`src/rtl/pipe_ctrl_unit.sv`:
```
// pipe_ctrl_unit: decodes the ID-stage opcode into a control bundle and carries
// it through ID/EX, EX/MEM and MEM/WB registers. Bubbles are all-zero bundles.
// Optional load-use hazard detection is compiled in with the macro
// PIPE_CTRL_HAZARD_DETECT_EN; without it, stall simply mirrors ext_stall.
module pipe_ctrl_unit #(
  parameter int ALU_OP_W   = 4,
  parameter int REG_ADDR_W = 5
) (
  input  logic                  clk,
  input  logic                  reset,
  input  logic                  id_valid,
  input  logic [5:0]            id_opcode,
  input  logic [REG_ADDR_W-1:0] id_rs,
  input  logic [REG_ADDR_W-1:0] id_rt,
  input  logic                  ext_stall,
  input  logic                  flush,
  output logic                  stall,
  output logic                  ex_reg_dst,
  output logic                  ex_alu_src,
  output logic [ALU_OP_W-1:0]   ex_alu_op,
  output logic                  ex_illegal,
  output logic                  mem_branch,
  output logic                  mem_read,
  output logic                  mem_write,
  output logic                  wb_reg_write,
  output logic                  wb_mem_to_reg
);

  localparam logic [5:0] OP_RTYPE = 6'd0;
  localparam logic [5:0] OP_LW    = 6'd35;
  localparam logic [5:0] OP_SW    = 6'd43;
  localparam logic [5:0] OP_BEQ   = 6'd4;
  localparam logic [5:0] OP_ADDI  = 6'd8;
  localparam logic [5:0] OP_ANDI  = 6'd12;
  localparam logic [5:0] OP_ORI   = 6'd13;
  localparam logic [5:0] OP_SLTI  = 6'd10;

  // decoded bundle for the ID instruction
  logic                dec_reg_dst, dec_alu_src, dec_branch, dec_mem_read;
  logic                dec_mem_write, dec_reg_write, dec_mem_to_reg, dec_illegal;
  logic [3:0]          dec_alu_op4;
  logic [ALU_OP_W-1:0] dec_alu_op;

  // pipeline state
  logic                ex_reg_dst_q, ex_alu_src_q, ex_branch_q, ex_mem_read_q;
  logic                ex_mem_write_q, ex_reg_write_q, ex_mem_to_reg_q, ex_illegal_q;
  logic [ALU_OP_W-1:0] ex_alu_op_q;
  logic                ex_reg_dst_d, ex_alu_src_d, ex_branch_d, ex_mem_read_d;
  logic                ex_mem_write_d, ex_reg_write_d, ex_mem_to_reg_d, ex_illegal_d;
  logic [ALU_OP_W-1:0] ex_alu_op_d;
  logic                mem_branch_q, mem_read_q, mem_write_q, mem_reg_write_q, mem_to_reg_q;
  logic                mem_branch_d, mem_read_d, mem_write_d, mem_reg_write_d, mem_to_reg_d;
  logic                wb_reg_write_q, wb_mem_to_reg_q, wb_reg_write_d, wb_mem_to_reg_d;

  logic hazard;
  logic id_load;

  // opcode decode table; anything not listed becomes an all-zero illegal bundle
  always_comb begin
    dec_reg_dst    = 1'b0;
    dec_alu_src    = 1'b0;
    dec_alu_op4    = 4'b0000;
    dec_branch     = 1'b0;
    dec_mem_read   = 1'b0;
    dec_mem_write  = 1'b0;
    dec_reg_write  = 1'b0;
    dec_mem_to_reg = 1'b0;
    dec_illegal    = 1'b0;
    case (id_opcode)
      OP_RTYPE: begin dec_reg_dst = 1'b1; dec_alu_op4 = 4'b0010; dec_reg_write = 1'b1; end
      OP_LW:    begin dec_alu_src = 1'b1; dec_mem_read = 1'b1; dec_reg_write = 1'b1;
                      dec_mem_to_reg = 1'b1; end
      OP_SW:    begin dec_alu_src = 1'b1; dec_mem_write = 1'b1; end
      OP_BEQ:   begin dec_alu_op4 = 4'b0001; dec_branch = 1'b1; end
      OP_ADDI:  begin dec_alu_src = 1'b1; dec_reg_write = 1'b1; end
      OP_ANDI:  begin dec_alu_src = 1'b1; dec_alu_op4 = 4'b0011; dec_reg_write = 1'b1; end
      OP_ORI:   begin dec_alu_src = 1'b1; dec_alu_op4 = 4'b0100; dec_reg_write = 1'b1; end
      OP_SLTI:  begin dec_alu_src = 1'b1; dec_alu_op4 = 4'b0101; dec_reg_write = 1'b1; end
      default:  dec_illegal = 1'b1;
    endcase
    dec_alu_op      = '0;
    dec_alu_op[3:0] = dec_alu_op4;
  end

`ifdef PIPE_CTRL_HAZARD_DETECT_EN
  // destination of the instruction in EX, only needed for load-use detection
  logic [REG_ADDR_W-1:0] ex_rt_q, ex_rt_d;
  logic                  id_uses_rt;

  // load-use hazard: a load in EX writes a register the ID instruction reads
  always_comb begin
    id_uses_rt = (id_opcode == OP_RTYPE) || (id_opcode == OP_SW) || (id_opcode == OP_BEQ);
    hazard     = ex_mem_read_q && (ex_rt_q != '0) && id_valid &&
                 ((ex_rt_q == id_rs) || ((ex_rt_q == id_rt) && id_uses_rt));
    ex_rt_d    = id_load ? id_rt : '0;
  end

  // EX destination register
  always_ff @(posedge clk) begin
    if (!reset) ex_rt_q <= '0;
    else        ex_rt_q <= ex_rt_d;
  end
`else
  logic unused_src_specifiers;
  assign unused_src_specifiers = ^{id_rs, id_rt};
  assign hazard = 1'b0;
`endif

  assign stall   = ext_stall | hazard;
  assign id_load = id_valid & ~stall & ~flush;

  // next-state for all stages: bubbles are zero, flush kills EX on its way to MEM
  always_comb begin
    ex_reg_dst_d    = id_load & dec_reg_dst;
    ex_alu_src_d    = id_load & dec_alu_src;
    ex_alu_op_d     = id_load ? dec_alu_op : '0;
    ex_branch_d     = id_load & dec_branch;
    ex_mem_read_d   = id_load & dec_mem_read;
    ex_mem_write_d  = id_load & dec_mem_write;
    ex_reg_write_d  = id_load & dec_reg_write;
    ex_mem_to_reg_d = id_load & dec_mem_to_reg;
    ex_illegal_d    = id_load & dec_illegal;
    mem_branch_d    = ~flush & ex_branch_q;
    mem_read_d      = ~flush & ex_mem_read_q;
    mem_write_d     = ~flush & ex_mem_write_q;
    mem_reg_write_d = ~flush & ex_reg_write_q;
    mem_to_reg_d    = ~flush & ex_mem_to_reg_q;
    wb_reg_write_d  = mem_reg_write_q;
    wb_mem_to_reg_d = mem_to_reg_q;
  end

  // pipeline registers; reset fills every stage with bubbles
  always_ff @(posedge clk) begin
    if (!reset) begin
      ex_reg_dst_q    <= 1'b0;
      ex_alu_src_q    <= 1'b0;
      ex_alu_op_q     <= '0;
      ex_branch_q     <= 1'b0;
      ex_mem_read_q   <= 1'b0;
      ex_mem_write_q  <= 1'b0;
      ex_reg_write_q  <= 1'b0;
      ex_mem_to_reg_q <= 1'b0;
      ex_illegal_q    <= 1'b0;
      mem_branch_q    <= 1'b0;
      mem_read_q      <= 1'b0;
      mem_write_q     <= 1'b0;
      mem_reg_write_q <= 1'b0;
      mem_to_reg_q    <= 1'b0;
      wb_reg_write_q  <= 1'b0;
      wb_mem_to_reg_q <= 1'b0;
    end else begin
      ex_reg_dst_q    <= ex_reg_dst_d;
      ex_alu_src_q    <= ex_alu_src_d;
      ex_alu_op_q     <= ex_alu_op_d;
      ex_branch_q     <= ex_branch_d;
      ex_mem_read_q   <= ex_mem_read_d;
      ex_mem_write_q  <= ex_mem_write_d;
      ex_reg_write_q  <= ex_reg_write_d;
      ex_mem_to_reg_q <= ex_mem_to_reg_d;
      ex_illegal_q    <= ex_illegal_d;
      mem_branch_q    <= mem_branch_d;
      mem_read_q      <= mem_read_d;
      mem_write_q     <= mem_write_d;
      mem_reg_write_q <= mem_reg_write_d;
      mem_to_reg_q    <= mem_to_reg_d;
      wb_reg_write_q  <= wb_reg_write_d;
      wb_mem_to_reg_q <= wb_mem_to_reg_d;
    end
  end

  assign ex_reg_dst    = ex_reg_dst_q;
  assign ex_alu_src    = ex_alu_src_q;
  assign ex_alu_op     = ex_alu_op_q;
  assign ex_illegal    = ex_illegal_q;
  assign mem_branch    = mem_branch_q;
  assign mem_read      = mem_read_q;
  assign mem_write     = mem_write_q;
  assign wb_reg_write  = wb_reg_write_q;
  assign wb_mem_to_reg = wb_mem_to_reg_q;

endmodule

```
`config.mk`:
```
export PLATFORM = asap7
export DESIGN_NAME = pipe_ctrl_unit
export DESIGN_NICKNAME = d
export VERILOG_FILES = /design/src/rtl/pipe_ctrl_unit.sv
export SDC_FILE = /design/constraint.sdc
export NUM_CORES = 1
export LEC_CHECK = 0
export BUFFER_PORTS_ARGS = -buffer_cell BUFx2_ASAP7_75t_R
export CELL_PAD_IN_SITES_DETAIL_PLACEMENT = 1
export CELL_PAD_IN_SITES_GLOBAL_PLACEMENT = 2
export CORE_MARGIN = 0.5
export CORE_UTILIZATION = 26
export CORNER = BC
export CTS_CLUSTER_SIZE = 30
export DETAILED_ROUTE_END_ITERATION = 7
export HOLD_SLACK_MARGIN = 12.0
export PLACE_DENSITY = 0.81
export SLEW_MARGIN = 10
export SYNTH_ARGS = -nofsm -noshare
export SYNTH_HDL_FRONTEND = slang
export SYNTH_SLANG_ARGS = --single-unit
```
`constraint.sdc`:
```
# times in ps, capacitances in fF
create_clock -name clk -period 110 [get_ports clk]
set_input_delay 5.5 -clock clk [delete_from_list [all_inputs] [get_ports clk]]
set_output_delay 5.5 -clock clk [all_outputs]
set_load 2 [all_outputs]
```
==> results.sh <==
export IMPL_fp_row_count=21
export IMPL_wl_per_cell_um=1.04
export IMPL_drc=0
export IMPL_path_buf_inv=6
export IMPL_startpoint_type="input pin"
export IMPL_design_area_um2=14.0
export IMPL_ir_drop_v=0.0128
export IMPL_max_freq_ghz=9.52
export IMPL_place_hpwl_um=130
export IMPL_dieArea_um2=47.3
export IMPL_place_ws_ps=-1.70
export IMPL_wl_um=168
export IMPL_cp_end_kind="flop"
export IMPL_fp_dieH_um=6.88
export IMPL_grt_pass1_wl_um=306
export IMPL_synth_top_cell_area_share_pct=51.9
export IMPL_syn_cell_area_um2=8.98
export IMPL_cts_setup_buffers=0
export IMPL_cts_buffer_depth=2
export IMPL_synth_common_cells="INVx1, DFFHQNx1, AND3x1, NOR2x1, AND2x2"
export IMPL_dr_pass1_iters=2
export IMPL_grt_usage_pct=5.18
export IMPL_viasPerCell=4.38
export IMPL_relSlewSlack_pct=85.4
export IMPL_dp_cells=141
export IMPL_drv_slew=0
export IMPL_start_util_pct=27.2
export IMPL_setup_viol=0
export IMPL_worstPathCellList="BUFx2 -> BUFx2 -> BUFx2 -> INVx4 -> AND5x2 -> BUFx3 -> AND3x1 -> BUFx2"
export IMPL_postCtsHoldBufs=16
export IMPL_worstPathMaxFanout=4
export IMPL_synth_area_leader_cell="DFFHQNx1"
export IMPL_ant_nets=0
export IMPL_synth_area_leaders="DFFHQNx1, INVx1, AND3x1"
export IMPL_syn_avg_cell_area_um2=0.128
export IMPL_ys_warnings_count=1
export IMPL_num_vias=705
export IMPL_p_leak_nw=8.01
export IMPL_worst_hold_path_type="in -> reg"
export IMPL_rsz0062_at_grt="false"
export IMPL_largest_register_ffs=3
export IMPL_cpLargestDelayFamily="buffers and inverters"
export IMPL_ys_ff_latch=16
export IMPL_cts_sinks=16
export IMPL_numCtsBuffers=3
export IMPL_fin_util_pct=42.2
export IMPL_clk_latency_ps=32
export IMPL_cp_data_required_time_ps=135
export IMPL_global_route_overflow_total=0
export IMPL_setup_tns_ps=0
export IMPL_fin_crit_sh_pct=95.4
export IMPL_syn2layout_area_growth_pct=55.4
export IMPL_worstMarginPinSlew_ps=46.6
export IMPL_ys_types=18
export IMPL_setup_slack_ps=5.01
export IMPL_diodes=0
export IMPL_slowest_delay_ps=31
export IMPL_clkTransAtPathRegs_ps=21
export IMPL_final_cells=161
export IMPL_tritoncts="done"
export IMPL_maxCapViolations=0
export IMPL_cp_arrival_ps=130
export IMPL_power_density_nw_per_um2=28800
export IMPL_cts_root_buffer="BUFx2"
export IMPL_core_um2=33.1
export IMPL_drt_initial_drc_count=20
export IMPL_io_pins=34
export IMPL_dpl_cell_area_um2=12.5
export IMPL_ys_seq_area_share_pct=51.9
export IMPL_skew_ps=0.704
export IMPL_die_width_um=6.88
export IMPL_final_min_clock_period_ps=105
export IMPL_ctsHtreeMaxLevel=1
export IMPL_syn_num_nets=91
export IMPL_cpMostUsedCell="BUFx2"
export IMPL_status="finished clean"
export IMPL_numPortBuffers=22
export IMPL_nets=141
export IMPL_drive_gt1_share_pct=52.1
export IMPL_grt_pass1_vias=788
export IMPL_grt_max_degree=10
export IMPL_synthCells=70
export IMPL_post_cts_resized=0
export IMPL_yosysMostFrequentCell="INVx1"
export IMPL_hold_violations=0
export IMPL_crit_slowest_cell="AND5x2"
export IMPL_critical_path_class="in -> reg"
export IMPL_postSynth_asyncResetShare_pct=0
export IMPL_synth_main_ff_cell="DFFHQNx1"
export IMPL_gp_congestion=0.480
==> cell usage in the layout, fill, tap and decap left out, drive strengths merged <==
master and n:
AND2 3, AND3 7, AND4 4, AND5 1, AO21 2, AO22 1
BUF 51, DFFHQN 16, INV 20, NAND2 2, NOR2 6, OA21 2
OA211 1, OR5 1, TIELO 1, XNOR2 1
==> worst paths after layout <==
path | from | endpoint | slack [ps] | cells past startpoint
worst min register to register | ex_mem_write_q | mem_write | 33 | 1
worst max register to register | mem_to_reg_q | wb_mem_to_reg | 44 | 2
worst max-delay path | id_opcode[2] | ex_mem_write_q | 5 | 8
worst min-delay path | id_opcode[3] | ex_mem_to_reg_q | 13 | 4
==> power breakdown <==
part	switching, W	internal, W	total (W)
logic	0.0000248	0.0000304	0.0000552
registers	0.000000212	0.000219	0.000219
clock network	0.0000691	0.0000588	0.000128
==> worst min-delay path, delay by kind of cell <==
family | cells | cell delay (ps)
buffers and inverters | 3 | 39
AND/OR/NAND/NOR | 1 | 13
==> kinds of logic after synthesis <==
| group | after synthesis | share of synthesized area (%) |
|---|---|---|
| simple gates | 24 | 26.9 |
| xor+xnor | 1 | 1.79 |
| other cells | 1 | 0.487 |
| buf+inv | 22 | 11.9 |
| compound gates | 6 | 6.98 |
| flops | 16 | 51.9 |
==> cell type report <==
class                   instances  area, um^2
tie cells                       1      0.0437
fillers                       235        19.1
flip-flops and latches         16        4.67
repair buffers                 47        3.56
inverters                      20       0.919
clock buffers                   4       0.335
multi-input cells              31        3.21
well taps                      42        1.22
==> stage by stage <==
step	total power, W	hold slack (ps)
after global placement	0.000272	24.9
after floorplan	0.000248	4.96
after detailed placement	0.000272	24.9
after global routing	0.000414	12.6
final	0.000402	12.6
after CTS	0.000406	12.3
==> layer usage <==
layer	global-route usage (%)	up-vias	routed length, um
M1	-	312	-
M2	8.31	350	62
M3	11.6	33	86
M4	2.43	10	12
M5	2.82	0	7
M6	0	0	0
M7	0	-	0
(Power assumes the default switching activity.)
